## src/rtl/counter_pkg.sv

```systemverilog
// Shared encodings for the interval-counter control stage and the counter itself:
// FSM state codes, register word addresses and CTRL/STATUS bit positions.
package counter_pkg;

    typedef enum logic [7:0] {
        ST_RESET = 8'd0,
        ST_RUN   = 8'd1,
        ST_HALT  = 8'd2
    } cnt_state_e;

    localparam logic [7:0] REG_CTRL     = 8'd0;
    localparam logic [7:0] REG_INTERVAL = 8'd1;
    localparam logic [7:0] REG_LIMIT    = 8'd2;
    localparam logic [7:0] REG_STATUS   = 8'd3;
    localparam logic [7:0] REG_IRQ_EN   = 8'd4;

    localparam int CTRL_START     = 0;
    localparam int CTRL_HALT      = 1;
    localparam int CTRL_RESET_CMD = 2;
    localparam int CTRL_CLR_DONE  = 3;

    localparam int STAT_DONE   = 8;
    localparam int STAT_CFGERR = 9;
    localparam int STAT_IRQEN  = 10;

    function automatic logic [31:0] status_word(input logic [7:0] st, input logic done,
                                                input logic err, input logic en);
        return {21'd0, en, err, done, st};
    endfunction

endpackage

```

## src/rtl/counter_ctrl.sv

```systemverilog
// Register-mapped control stage for the interval counter: host write/read
// channels, RESET/RUN/HALT FSM and the optional auto-halt on a count limit.
module counter_ctrl
    import counter_pkg::*;
#(
    parameter int ADDR_W = 3
) (
    input  logic              clk,
    input  logic              resetn,
    input  logic              wr_valid,
    output logic              wr_ready,
    input  logic [ADDR_W-1:0] wr_addr,
    input  logic [31:0]       wr_data,
    input  logic              rd_req_valid,
    output logic              rd_req_ready,
    input  logic [ADDR_W-1:0] rd_addr,
    output logic              rd_resp_valid,
    input  logic              rd_resp_ready,
    output logic [31:0]       rd_data,
    input  logic [31:0]       counter_value,
    output logic [7:0]        state,
    output logic [31:0]       interval,
    output logic              irq
);

    cnt_state_e  state_r, state_next_s;
    logic        first_run_r;
    logic [31:0] interval_r, limit_r, rd_data_r, rd_mux_s;
    logic        irq_en_r, done_r, cfg_err_r, wr_ready_r, rd_resp_valid_r, irq_r;
    logic        irq_en_next_s, done_next_s, cfg_err_next_s, irq_next_s;
    logic        wr_acc_s, rd_acc_s, ctrl_wr_s, cfg_wr_s, auto_cond_s, auto_halt_s;
    logic        cmd_rst_s, cmd_halt_s, cmd_start_s, cmd_clr_s;

    assign wr_acc_s     = wr_valid & wr_ready_r;
    assign rd_req_ready = ~rd_resp_valid_r | rd_resp_ready;
    assign rd_acc_s     = rd_req_valid & rd_req_ready;

    // Only the highest-priority command bit of a CTRL write takes effect.
    assign ctrl_wr_s   = wr_acc_s && (wr_addr == REG_CTRL[ADDR_W-1:0]);
    assign cmd_rst_s   = ctrl_wr_s & wr_data[CTRL_RESET_CMD];
    assign cmd_halt_s  = ctrl_wr_s & ~wr_data[CTRL_RESET_CMD] & wr_data[CTRL_HALT];
    assign cmd_start_s = ctrl_wr_s & ~wr_data[CTRL_RESET_CMD] & ~wr_data[CTRL_HALT]
                         & wr_data[CTRL_START];
    assign cmd_clr_s   = ctrl_wr_s & wr_data[CTRL_CLR_DONE];
    assign cfg_wr_s    = wr_acc_s && ((wr_addr == REG_INTERVAL[ADDR_W-1:0]) ||
                                      (wr_addr == REG_LIMIT[ADDR_W-1:0]));

    // counter_value is stale in the first RUN cycle after RESET, so skip that cycle.
    assign auto_cond_s = (state_r == ST_RUN) && !first_run_r && (limit_r != 32'd0) &&
                         (counter_value >= limit_r);

    // FSM state register, plus the first-RUN-cycle marker.
    always_ff @(posedge clk or negedge resetn) begin
        if (!resetn) begin
            state_r     <= ST_RESET;
            first_run_r <= 1'b0;
        end else begin
            state_r     <= state_next_s;
            first_run_r <= (state_r == ST_RESET) && (state_next_s == ST_RUN);
        end
    end

    // Next-state logic: CTRL transitions win over auto-halt.
    always_comb begin
        state_next_s = state_r;
        auto_halt_s  = 1'b0;
        case (state_r)
            ST_RESET, ST_RUN, ST_HALT: begin
                if (cmd_rst_s) begin
                    state_next_s = ST_RESET;
                end else if (cmd_halt_s && (state_r == ST_RUN)) begin
                    state_next_s = ST_HALT;
                end else if (cmd_start_s && (state_r != ST_RUN)) begin
                    state_next_s = ST_RUN;
                end else if (auto_cond_s) begin
                    state_next_s = ST_HALT;
                    auto_halt_s  = 1'b1;
                end else begin
                    state_next_s = state_r;
                end
            end
            default: state_next_s = ST_RESET;
        endcase
    end

    // Next values of the sticky flags and irq; an auto-halt set beats clear_done.
    always_comb begin
        irq_en_next_s  = irq_en_r;
        done_next_s    = done_r;
        cfg_err_next_s = cfg_err_r;
        if (wr_acc_s && (wr_addr == REG_IRQ_EN[ADDR_W-1:0])) begin
            irq_en_next_s = wr_data[0];
        end else begin
            irq_en_next_s = irq_en_r;
        end
        if (cmd_rst_s) begin
            done_next_s = 1'b0;
        end else if (auto_halt_s) begin
            done_next_s = 1'b1;
        end else if (cmd_clr_s) begin
            done_next_s = 1'b0;
        end else begin
            done_next_s = done_r;
        end
        if (cmd_rst_s) begin
            cfg_err_next_s = 1'b0;
        end else if (cfg_wr_s && (state_r == ST_RUN)) begin
            cfg_err_next_s = 1'b1;
        end else begin
            cfg_err_next_s = cfg_err_r;
        end
        irq_next_s = done_next_s & irq_en_next_s;
    end

    // Configuration registers, flags and the write-channel throttle.
    always_ff @(posedge clk or negedge resetn) begin
        if (!resetn) begin
            interval_r <= 32'd0;
            limit_r    <= 32'd0;
            irq_en_r   <= 1'b0;
            done_r     <= 1'b0;
            cfg_err_r  <= 1'b0;
            irq_r      <= 1'b0;
            wr_ready_r <= 1'b1;
        end else begin
            if (wr_acc_s && (state_r != ST_RUN) && (wr_addr == REG_INTERVAL[ADDR_W-1:0])) begin
                interval_r <= wr_data;
            end
            if (wr_acc_s && (state_r != ST_RUN) && (wr_addr == REG_LIMIT[ADDR_W-1:0])) begin
                limit_r <= wr_data;
            end
            irq_en_r   <= irq_en_next_s;
            done_r     <= done_next_s;
            cfg_err_r  <= cfg_err_next_s;
            irq_r      <= irq_next_s;
            wr_ready_r <= ~wr_acc_s;
        end
    end

    // Read mux over the register map; CTRL and unmapped addresses read as zero.
    always_comb begin
        rd_mux_s = 32'd0;
        case (rd_addr)
            REG_INTERVAL[ADDR_W-1:0]: rd_mux_s = interval_r;
            REG_LIMIT[ADDR_W-1:0]:    rd_mux_s = limit_r;
            REG_STATUS[ADDR_W-1:0]:   rd_mux_s = status_word(state_r, done_r, cfg_err_r, irq_en_r);
            REG_IRQ_EN[ADDR_W-1:0]:   rd_mux_s = {31'd0, irq_en_r};
            default:                  rd_mux_s = 32'd0;
        endcase
    end

    // Read response register: captured on accept, held until the host takes it.
    always_ff @(posedge clk or negedge resetn) begin
        if (!resetn) begin
            rd_data_r       <= 32'd0;
            rd_resp_valid_r <= 1'b0;
        end else if (rd_acc_s) begin
            rd_data_r       <= rd_mux_s;
            rd_resp_valid_r <= 1'b1;
        end else if (rd_resp_ready) begin
            rd_resp_valid_r <= 1'b0;
        end
    end

    assign state         = state_r;
    assign interval      = interval_r;
    assign irq           = irq_r;
    assign wr_ready      = wr_ready_r;
    assign rd_resp_valid = rd_resp_valid_r;
    assign rd_data       = rd_data_r;

endmodule

```

## config.mk

```make
export PLATFORM = ihp-sg13g2
export DESIGN_NAME = counter_ctrl
export DESIGN_NICKNAME = d
export VERILOG_FILES = /design/src/rtl/counter_pkg.sv /design/src/rtl/counter_ctrl.sv
export SDC_FILE = /design/constraint.sdc
export NUM_CORES = 1
export LEC_CHECK = 0
export BUFFER_PORTS_ARGS = -buffer_cell sg13g2_buf_2
export CAP_MARGIN = 10
export CORE_MARGIN = 20
export CORE_UTILIZATION = 35
export DETAILED_ROUTE_END_ITERATION = 6
export SLEW_MARGIN = 40
export SYNTH_ARGS = -nofsm -noshare
export SYNTH_HDL_FRONTEND = slang
export SYNTH_SLANG_ARGS = --single-unit
```

## constraint.sdc

```tcl
create_clock -name clk -period 2 [get_ports clk]
set_input_delay 0.2 -clock clk [delete_from_list [all_inputs] [get_ports clk]]
set_output_delay 0.2 -clock clk [all_outputs]
set_load 0.01 [all_outputs]
```

Yosys cells after proc, flatten, opt, wreduce, memory -nomap -nowiden

Index checks and enable logic that the tools add are counted.

Reduce and logical (&&, ||, !) cells: 21
Equality and inequality tests: 11
Bitwise operators: 14
Muxes and demuxes: 19
Order comparisons: 1

Operator list:

| operator                                               | count |
|---|---|
| one-hot mux 32 bit (4 select lines)                    | 1 |
| 2-to-1 mux 8 bit                                       | 5 |
| >= comparator 32 bit                                   | 1 |
| nonzero test 32 bit                                    | 1 |
| == test 8 x 1 -> 1 bit (second input constant)         | 2 |
| logical AND 1 bit                                      | 13 |
| 2-to-1 mux 1 bit                                       | 13 |
| AND 1 bit                                              | 9 |
| == test 3 x 2 -> 1 bit (second input constant)         | 3 |
| == test 8 x 2 -> 1 bit (second input constant)         | 1 |
| zero test 8 bit                                        | 1 |
| inequality test 8 x 1 -> 1 bit (second input constant) | 1 |
| == test 3 x 1 -> 1 bit (second input constant)         | 2 |
| == test 3 bit (second input constant)                  | 2 |
| NOT 1 bit                                              | 4 |
| nonzero test 2 bit                                     | 2 |
| zero test 3 bit                                        | 1 |
| OR reduction 3 bit                                     | 1 |
| zero test 1 bit                                        | 1 |
| logical OR 1 bit                                       | 1 |
| bitwise OR 1 bit                                       | 1 |

Logic and storage cells: 77
Register bits: 111
Input bits: 75
Output and inout port bits: 76

Depth between registers and ports, before layout

Gate-level depths: netlist of the first run.

Word-level depth: 13
Depth in mapped cells: 9
Gate-level depth less buffers: 8

Least setup slack after synthesis of the first run

Ideal clock, no wire load.

Path kind: reg2reg
Start point: register limit_r[19]
End point: register state_r[0] (netlist: state[0])
Data required time: 1.883 ns
Arrival: 1.043 ns
Path buffers: 0
Setup time: 0.117 ns
Period minus slack after synthesis: 1.160 ns
Cell stages (with the launch flop): 9
Path slack: 0.840 ns
Path through: dfrbpq_1 > xor2_1 > nor3_2 > a221oi_1 > o21ai_1 > a221oi_1 > a21oi_2 > o21ai_1 > and2_1

Word-level cells in the longest chain between the ends: 8
Elaborated cells between the ends (all ways): 9
Classes of those cells: 1 x order compare; 5 x mux; 3 x reduce/logical

Ends and longest elaborated chain:

| what                                                         | RTL line            | RTL |
|---|---|---|
| start, declared                                              | counter_ctrl.sv:28  | `logic [31:0] interval_r, limit_r, rd_data_r, rd_mux_s;` |
| start signal, assigned                                       | counter_ctrl.sv:130 | `limit_r <= wr_data;` |
| branches (longest 2 deep; another with >= comparator 32 bit) | --                  |  |
| logical AND 1 bit *                                          | counter_ctrl.sv:49  | `assign auto_cond_s = (state_r == ST_RUN) && !first_run_r && (limit_r != 32'd0) &&` |
| 2-to-1 mux 8 bit *                                           | counter_ctrl.sv:75  | `end else if (auto_cond_s) begin` |
| 2-to-1 mux 8 bit *                                           | counter_ctrl.sv:73  | `end else if (cmd_start_s && (state_r != ST_RUN)) begin` |
| 2-to-1 mux 8 bit *                                           | counter_ctrl.sv:71  | `end else if (cmd_halt_s && (state_r == ST_RUN)) begin` |
| 2-to-1 mux 8 bit *                                           | counter_ctrl.sv:69  | `if (cmd_rst_s) begin` |
| 2-to-1 mux 8 bit *                                           | counter_ctrl.sv:67  | `case (state_r)` |
| net state_next_s[0]                                          | counter_ctrl.sv:26  | `cnt_state_e state_r, state_next_s;` |
| end signal, assigned                                         | counter_ctrl.sv:58  | `state_r <= state_next_s;` |
| end, declared                                                | counter_ctrl.sv:26  |  |

Mark *: on every way through the listed nets, which the timed path passes.
A chain may end at the register's enable or synchronous reset.

Worst setup path in the final report of the first run

Same ends and word-level chain as after synthesis.

==> results.toml, run 1 <==
[drt]
drc = 0
antenna_left = 0
wl_per_cell_um = 33.78
firstDrtPassIters = 4
drt_iter0_drc = 216
num_vias = 4208
viasPerCell = 6.216
routed_wirelength_um = 22870

[timing]
tns_ns = 0
drv_slew = 0
finalClockSkew_ns = 0.01563
finalHoldViolCount = 0
slew-limit-headroom_pct = 85.51
rsz0062_at_grt = "no"
period_share_pct = 71.00
worstMarginPinSlew_ns = 0.3634
drv_fanout = 1
fmax_ghz = 0.7042
setup_viol = 0
worst_slack_ns = 0.5800
fin_crit_ns = 1.420

[finish]
n_fill_cell = 1555
fin_util_pct = 44.58
final_nets = 747
area_delta_synth_final_pct = 23.06
drive_above_1_share_pct = 26.44
diodes = 0

[grt]
antenna_found_initial = 0
grt_max_degree = 17
track_usage_pct = 7.379
first_global_vias = 4542
grt_first_pass_wirelength_um = 33960
grt.overflow.total = 0

[setup_path]
worstPathRequired_ns = 2.18
cp-start-kind = "flip-flop"
critPathMaxFanout = 5
crit_path_end_kind = "flip-flop"
critical_path_class = "reg2reg"
ff2ff_path_depth = 8
arrival_ns = 1.60

[clock_tree]
cts_made_buffers = 17
cts_buffer_depth = 2
cts_resized = 0
cts_sinks = 105
clkTransAtPathRegs_ns = 0.03
cts_tree = "done"
cts-htree-levels = 4
root_buffer = "buf_8"
hold_buffers = 0
postCtsSetupBuffers = 0
clk-insertion-delay-late_ns = 0.31

[floorplanning]
rows = 42
nWellTaps = 0
die-area_um2 = 41520
initial_core_util_pct = 36.23
core_area_um2 = 25910
die_width_um = 203.8
io_pins = 151
die_y_um = 203.8

[worst_hold_path]
holdPathStages = 2
min_path_type = "in2reg"

[power]
p_leak_nw = 969.8
power_mw = 6.645
pwr_density_cell_nw_per_um2 = 575.3
irDropWorstVdd_mv = 26.27

[placement]
dp_hpwl_um = 19060
gp_congestion = 0.5426
dp_slack_ns = 0.5233
io_buffers = 144

[synthesis]
synth_cell_types = 34
synth.avg_cell_area_um2 = 19.15
yosysSeqAreaShare_pct = 54.81
netlist_area_um2 = 9386
yosysWarnings = 1
synth-seq-cells = 105
syn_inst = 490

[outcome]
status = "finished, violations left"
violations = "fanout limit"

[flow_run]
maxCapViolations = 0
-- layer usage --
metal   routed length (µm)  global-route usage (%)  up-vias
Metal1                   -                       -     2174
Metal2               11950                   17.80     1971
Metal3               10490                   12.23       63
Metal4                 427                 0.09529        0
Metal5                   0                       0        -
-- power by group --
group	total, mW	switching (mW)	internal, mW
registers	3.78	0.307	3.47
logic	1.05	0.483	0.570
clock network	1.81	0.604	1.21
-- state kept, by name (all words and copies together) (netlist names), 2 cells and up --
name / count
interval: 32
limit_r: 32
rd_data: 32
state: 2
-- cells in the mapped netlist --
cell / number / area share (%)
a21oi_1: 12 / 1.2
a21oi_2: 1 / 0.15
xnor2_1: 2 / 0.31
mux2_1: 67 / 13
buf_1: 14 / 1.1
nand2b_2: 1 / 0.15
buf_8: 3 / 0.75
inv_1: 18 / 1.0
nor2b_1: 18 / 1.7
mux2_2: 1 / 0.21
tielo: 1 / 0.077
nor3_2: 2 / 0.35
nand4_1: 7 / 0.81
xor2_1: 9 / 1.4
o21ai_1: 49 / 4.7
a221oi_1: 6 / 0.93
buf_4: 3 / 0.46
and3_1: 2 / 0.27
a22oi_1: 35 / 4.0
buf_2: 11 / 1.1
and2_1: 2 / 0.19
nand2b_1: 28 / 2.7
nand2_1: 46 / 3.6
a21o_1: 5 / 0.68
or2_1: 1 / 0.097
nor3_1: 7 / 0.68
or2_2: 1 / 0.12
nand3_1: 2 / 0.19
nor4_1: 8 / 0.93
nor4_2: 2 / 0.46
dfrbpq_1: 105 / 55
nor2b_2: 3 / 0.41
nor2_1: 17 / 1.3
and4_1: 1 / 0.15
-- metrics by stage --
step                      cell area (µm²)  hold slack (ns)  instances
after global routing                11550         0.007346        677
final                               11550          0.06073        677
after floorplan                      9422           0.2509        495
after detailed placement            10760           0.2708        653
after global placement              10760           0.2619        653
after CTS                           11550          0.03846        677
-- placed cells by master (no fill, tap or decap), types with 18 or more instances in the layout --
cell type,instances
buf_1,38
mux2_1,67
a22oi_1,35
nand2_1,46
nand2b_1,28
buf_2,149
dfrbpq_1,105
inv_1,25
nor2b_1,18
o21ai_1,49
-- critical path, cell delays in order, from the launching register on --
cell      delay [ns]
dfrbpq_1        0.24
nor2_1          0.11
a21o_1          0.13
a221oi_1        0.14
o21ai_1         0.14
a221oi_1        0.15
a21oi_2         0.15
o21ai_1         0.13
and2_1          0.11
-- path summary, 6_finish.rpt --
kind                               from            end  slack [ns]
max                         limit_r[19]       state[0]        0.58
min                        rd_req_valid  rd_resp_valid        0.06
max reg2reg                 limit_r[19]       state[0]        0.58
min reg2reg                    wr_ready       wr_ready        0.28
max in group asynchronous        resetn    rd_data[31]        1.26
min in group asynchronous        resetn     rd_data[4]        0.16
-- cell type report --
cell class                      count  area (µm²)  area share (%)
Sequential cell                   105        5144           44.53
Multi-Input combinational cell    335        3821           33.08
Timing Repair Buffer              189        1657           14.34
Clock buffer                       17       749.3           6.488
Inverter                           18       97.98          0.8483
Tie cell                            6       43.55          0.3770
Clock inverter                      7       38.10          0.3299
-- logic make-up after synthesis --
kind of cell / Yosys count / share of synthesized area, %
AND/OR/NAND/NOR: 148 / 14.13
AO/OA/AOI/OAI: 108 / 11.70
flip-flops: 105 / 54.81
multiplexers: 68 / 13.17
buffers and inverters: 49 / 4.408
XOR/XNOR: 11 / 1.701
other: 1 / 0.07734
(Power assumes the default switching activity.)
==> run 2, diff against run 1 <==
==> constraint.sdc (replaced) <==
create_clock -name clk -period 1.5 [get_ports clk]
set_input_delay 0.15 -clock clk [delete_from_list [all_inputs] [get_ports clk]]
set_output_delay 0.15 -clock clk [all_outputs]
set_load 0.01 [all_outputs]
==> results.toml, run 2 (synthesis results as in run 1) <==
[placement]
dp_slack_ns = 0.09432
gp_congestion = 0.5434
dp_hpwl_um = 19040
place_area_um2 = 10800
io_buffers = 144

[floorplanning]
die_y_um = 203.8
die-area_um2 = 41520
initial_core_util_pct = 36.23
die_width_um = 203.8
io_pins = 151
nWellTaps = 0
core_area_um2 = 25910
rows = 42

[timing]
setup_viol = 0
fmax_ghz = 0.7110
fin_crit_ns = 1.407
rsz0062_at_grt = "yes"
holdWs_ns = 0.01635
worst_slack_ns = 0.09345
tns_ns = 0
slew-limit-headroom_pct = 89.21
finalHoldViolCount = 0
period_share_pct = 93.77
finalClockSkew_ns = 0.01337
drv_fanout = 1
drv_slew = 0
worstMarginPinSlew_ns = 0.2706

[clock_tree]
cts_sinks = 105
cts-htree-levels = 4
clk-insertion-delay-late_ns = 0.31
cts_tree = "done"
cts_buffer_depth = 2
root_buffer = "buf_8"
cts_made_buffers = 17
clkTransAtPathRegs_ns = 0.03
postCtsSetupBuffers = 0

[finish]
diodes = 0
final_nets = 753
area_delta_synth_final_pct = 24.28
stdcell_area_um2 = 11660
final_common_cell = "buf_2"
drive_above_1_share_pct = 27.82
n_fill_cell = 1550
layout_common_cells = "158 x buf_2, 105 x dfrbpq_1, 67 x mux2_1, 49 x o21ai_1, 46 x nand2_1"
fin_util_pct = 45.02

[setup_path]
cp-start-kind = "flip-flop"
worstPathRequired_ns = 1.69
arrival_ns = 1.60
critPathMaxFanout = 5
r2r_slack_ns = 0.09
crit_path_end_kind = "flip-flop"
critical_path_class = "reg2reg"

[drt]
dr_wl_metal3_um = 10570
viasPerCell = 6.264
firstDrtPassIters = 4
route.metal4.wl_um = 664
route.layer.metal2.wl_um = 11810
wl_per_cell_um = 33.74
num_vias = 4278
antenna_left = 0
drc = 0
drt_iter0_drc = 265
routed_wirelength_um = 23050

[power]
p_leak_nw = 963.1
p_int_mw = 7.014
seq_power_share_pct = 56.4
irDropWorstVdd_mv = 15.13
switchingPower_mw = 1.894
clockPowerShare_pct = 27.3
pwr_density_cell_nw_per_um2 = 763.8
p_comb_share_pct = 16.2
p_sw_share_pct = 21.26

[outcome]
violations = "fanout limit"
status = "finished, violations left"

[grt]
track_usage_pct = 7.486
first_global_vias = 4568
grt.overflow.total = 0
grt_max_degree = 17
antenna_found_initial = 0
grt_first_pass_wirelength_um = 34220

[flow_run]
maxCapViolations = 0

[worst_hold_path]
min_path_type = "in2reg"
[run 2: changes by cell type in the layout (fill, tap and decap cells not counted), moves of 2 or more]
cell | before | now
buf_1 | 38 | 33
buf_2 | 149 | 158
buf_4 | 2 | 0
dlygate4sd3_1 | 0 | 3
nor4_1 | 8 | 6
nor4_2 | 2 | 4
[run 2: repair_timing]
| item | in CTS | in global routing |
|---|---|---|
| resized for setup | 0 | 3 |
| hold endpoints to repair | 1 | 2 |
| hold buffers | 1 | 2 |
| setup endpoints to repair | 0 | 3 |
[run 2: routing by layer]
layer	track usage (%)	up-vias	share of wire (%)
Metal3	12.51	94	46
Metal5	0	-	0
Metal4	0.2859	0	2.9
Metal2	17.73	1989	51
Metal1	-	2195	-
[run 2: path summary, 6_finish.rpt]
kind	startpoint	to	depth (start not counted)
worst max-delay path	limit_r[18]	state[0]	8
worst min-delay path	wr_data[26]	limit_r[26]	3
worst max register to register	limit_r[18]	state[0]	8
worst min register to register	wr_ready	wr_ready	1
max in group asynchronous	resetn	limit_r[5]	3
min in group asynchronous	resetn	interval[4]	1
[run 2: stage by stage]
stage          instances  power, mW
5_1_grt              683      9.264
3_5_place_dp         656      6.503
2_1_floorplan        495      5.787
4_1_cts              681      8.957
3_3_place_gp         656      6.458
6_report             683      8.909
[run 2: critical path, stage by stage, from the launching register on]
cell      delay (ns)
dfrbpq_1        0.24
nor2_1          0.11
a21o_1          0.13
a221oi_1        0.16
o21ai_1         0.11
a221oi_1        0.13
a21oi_2         0.12
o21ai_1         0.18
and2_1          0.13
[run 2: final cells by class]
cell class | count | area (µm²) | area share, %
Multi-Input combinational cell | 335 | 3847 | 32.98
Inverter | 18 | 97.98 | 0.8399
Timing Repair Buffer | 195 | 1745 | 14.96
Sequential cell | 105 | 5144 | 44.10
Clock inverter | 7 | 38.10 | 0.3266
Tie cell | 6 | 43.55 | 0.3733
Clock buffer | 17 | 749.3 | 6.424
[run 2: power groups by stage]
stage	sequential, mW	clock [mW]	combinational [mW]
finish	5.03	2.44	1.45
CTS	5.03	2.47	1.45
floorplan	5.00	0	0.788
global route	5.10	2.57	1.60
detailed placement	5.06	0	1.44
global placement	5.04	0	1.41
==> run 3, diff against run 2 <==
--- a/config.mk
+++ b/config.mk
@@ -7,9 +7,12 @@
 export LEC_CHECK = 0
 export BUFFER_PORTS_ARGS = -buffer_cell sg13g2_buf_2
 export CAP_MARGIN = 10
+export CELL_PAD_IN_SITES_DETAIL_PLACEMENT = 0
+export CELL_PAD_IN_SITES_GLOBAL_PLACEMENT = 1
 export CORE_MARGIN = 20
-export CORE_UTILIZATION = 35
+export CORE_UTILIZATION = 43
 export DETAILED_ROUTE_END_ITERATION = 6
+export PLACE_DENSITY_LB_ADDON = 0.1
 export SLEW_MARGIN = 40
 export SYNTH_ARGS = -nofsm -noshare
 export SYNTH_HDL_FRONTEND = slang
==> results.toml, run 3 (synthesis results as in run 1) <==
[timing]
rsz0062_at_grt = "no"
drv_slew = 0
finalHoldViolCount = 0
drv_fanout = 1
finalClockSkew_ns = 0.02280
setup_viol = 0
fin_crit_ns = 1.363
period_share_pct = 90.87
slew-limit-headroom_pct = 90.25
worstMarginPinSlew_ns = 0.2446
fmax_ghz = 0.7337
tns_ns = 0

[grt]
track_usage_pct = 8.201
grt_first_pass_wirelength_um = 32390
grt_max_degree = 17
antenna_found_initial = 0
first_global_vias = 4464
grt.overflow.total = 0

[drt]
viasPerCell = 6.086
firstDrtPassIters = 4
highest_layer = "Metal4"
num_vias = 4199
route.metal4.wl_um = 424
drt_iter0_drc = 185
wl_per_cell_um = 31.59
routed_wirelength_um = 21800
antenna_left = 0
drc = 0
route.layer.metal2.wl_um = 11030
dr_wl_metal3_um = 10340

[floorplanning]
die_y_um = 187.7
core_area_um2 = 21170
rows = 38
nWellTaps = 0
initial_core_util_pct = 44.34
die-area_um2 = 35250
die_width_um = 187.7
io_pins = 151

[finish]
drive_above_1_share_pct = 28.84
final_nets = 760
layout_common_cells = "159 x buf_2, 101 x dfrbpq_1, 67 x mux2_1, 49 x o21ai_1, 46 x nand2_1"
area_delta_synth_final_pct = 25.59
diodes = 0
final_common_cell = "buf_2"
n_fill_cell = 1160
stdcell_area_um2 = 11790

[clock_tree]
cts_made_buffers = 17
cts_tree = "done"
cts_sinks = 105
clkTransAtPathRegs_ns = 0.03
cts_buffer_depth = 2
clk-insertion-delay-late_ns = 0.31
cts-htree-levels = 4
root_buffer = "buf_8"

[power]
irDropWorstVdd_mv = 7.341
seq_power_share_pct = 56.6
pwr_density_cell_nw_per_um2 = 756.1
p_comb_share_pct = 16.0
p_int_mw = 7.029
p_sw_share_pct = 21.13
switchingPower_mw = 1.883
clockPowerShare_pct = 27.3
p_leak_nw = 662.0

[setup_path]
ff2ff_path_depth = 8
worstPathRequired_ns = 1.68
r2r_slack_ns = 0.14
arrival_ns = 1.54
cp-start-kind = "flip-flop"
crit_path_end_kind = "flip-flop"
critical_path_class = "reg2reg"
critPathMaxFanout = 5

[worst_hold_path]
min_path_type = "in2reg"
holdPathStages = 3

[placement]
place_area_um2 = 10890
gp_congestion = 0.5549
dp_hpwl_um = 17950
io_buffers = 144

[flow_run]
maxCapViolations = 0

[outcome]
violations = "fanout limit"
status = "finished, violations left"
run 3: changes by cell type in the layout (fill, tap and decap cells not counted), sizes merged:
cell	previous run	this run
dlygate4sd3	3	4
buf	209	215
run 3: final cells by class:
class / count / area, µm² / area share, %
repair buffers: 202 / 1854 / 15.73
flip-flops and latches: 105 / 5151 / 43.70
clock buffers: 17 / 749.3 / 6.357
tie cells: 6 / 43.55 / 0.3694
inverters: 18 / 97.98 / 0.8311
multi-input cells: 335 / 3854 / 32.69
clock inverters: 7 / 38.10 / 0.3232
run 3: worst paths after layout:
kind                                   from           end
worst max-delay path            limit_r[17]      state[0]
worst min-delay path            wr_data[26]   limit_r[26]
worst max register to register  limit_r[17]      state[0]
worst min register to register     wr_ready      wr_ready
max in group asynchronous            resetn  interval[25]
min in group asynchronous            resetn    rd_data[3]
run 3: metrics by stage:
step                cells  setup slack [ns]  util, %  power (mW)  hold WS [ns]
detailed placement    661           0.09950    51.43       6.502        0.2622
global route          690          0.003458    55.69       9.267     0.0002540
floorplan             495            0.3405        -       5.787        0.2456
CTS                   686           0.08406    55.23       8.952       0.01094
finish                690            0.1370    55.69       8.912       0.02935
global placement      661            0.1377    51.43       6.469        0.2646
run 3: per-layer routing:
metal,GRT usage [%],vias to the layer above
Metal3,13.95,71
Metal4,0,0
Metal5,0,-
Metal1,-,2201
Metal2,19.45,1927
run 3: critical path, cell delays in order (launching register included):
cell	delay, ns
dfrbpq_2	0.23
nor2b_2	0.13
nor3_2	0.05
a221oi_1	0.18
o21ai_1	0.12
a221oi_1	0.14
a21oi_2	0.12
o21ai_1	0.17
and2_1	0.12
run 3: timing repair:
action                                  CTS  global route
hold buffers                              1             3
setup buffers                             0             1
endpoints found under the setup margin    0             4
resized for setup                         0             8
hold endpoints to repair                  1             4
run 3: power by group through the flow:
stage | registers, mW | logic (mW) | clock network [mW]
floorplan | 5.00 | 0.788 | 0
global placement | 5.06 | 1.41 | 0
detailed placement | 5.08 | 1.43 | 0
CTS | 5.04 | 1.43 | 2.47
global route | 5.12 | 1.57 | 2.57
finish | 5.05 | 1.43 | 2.44
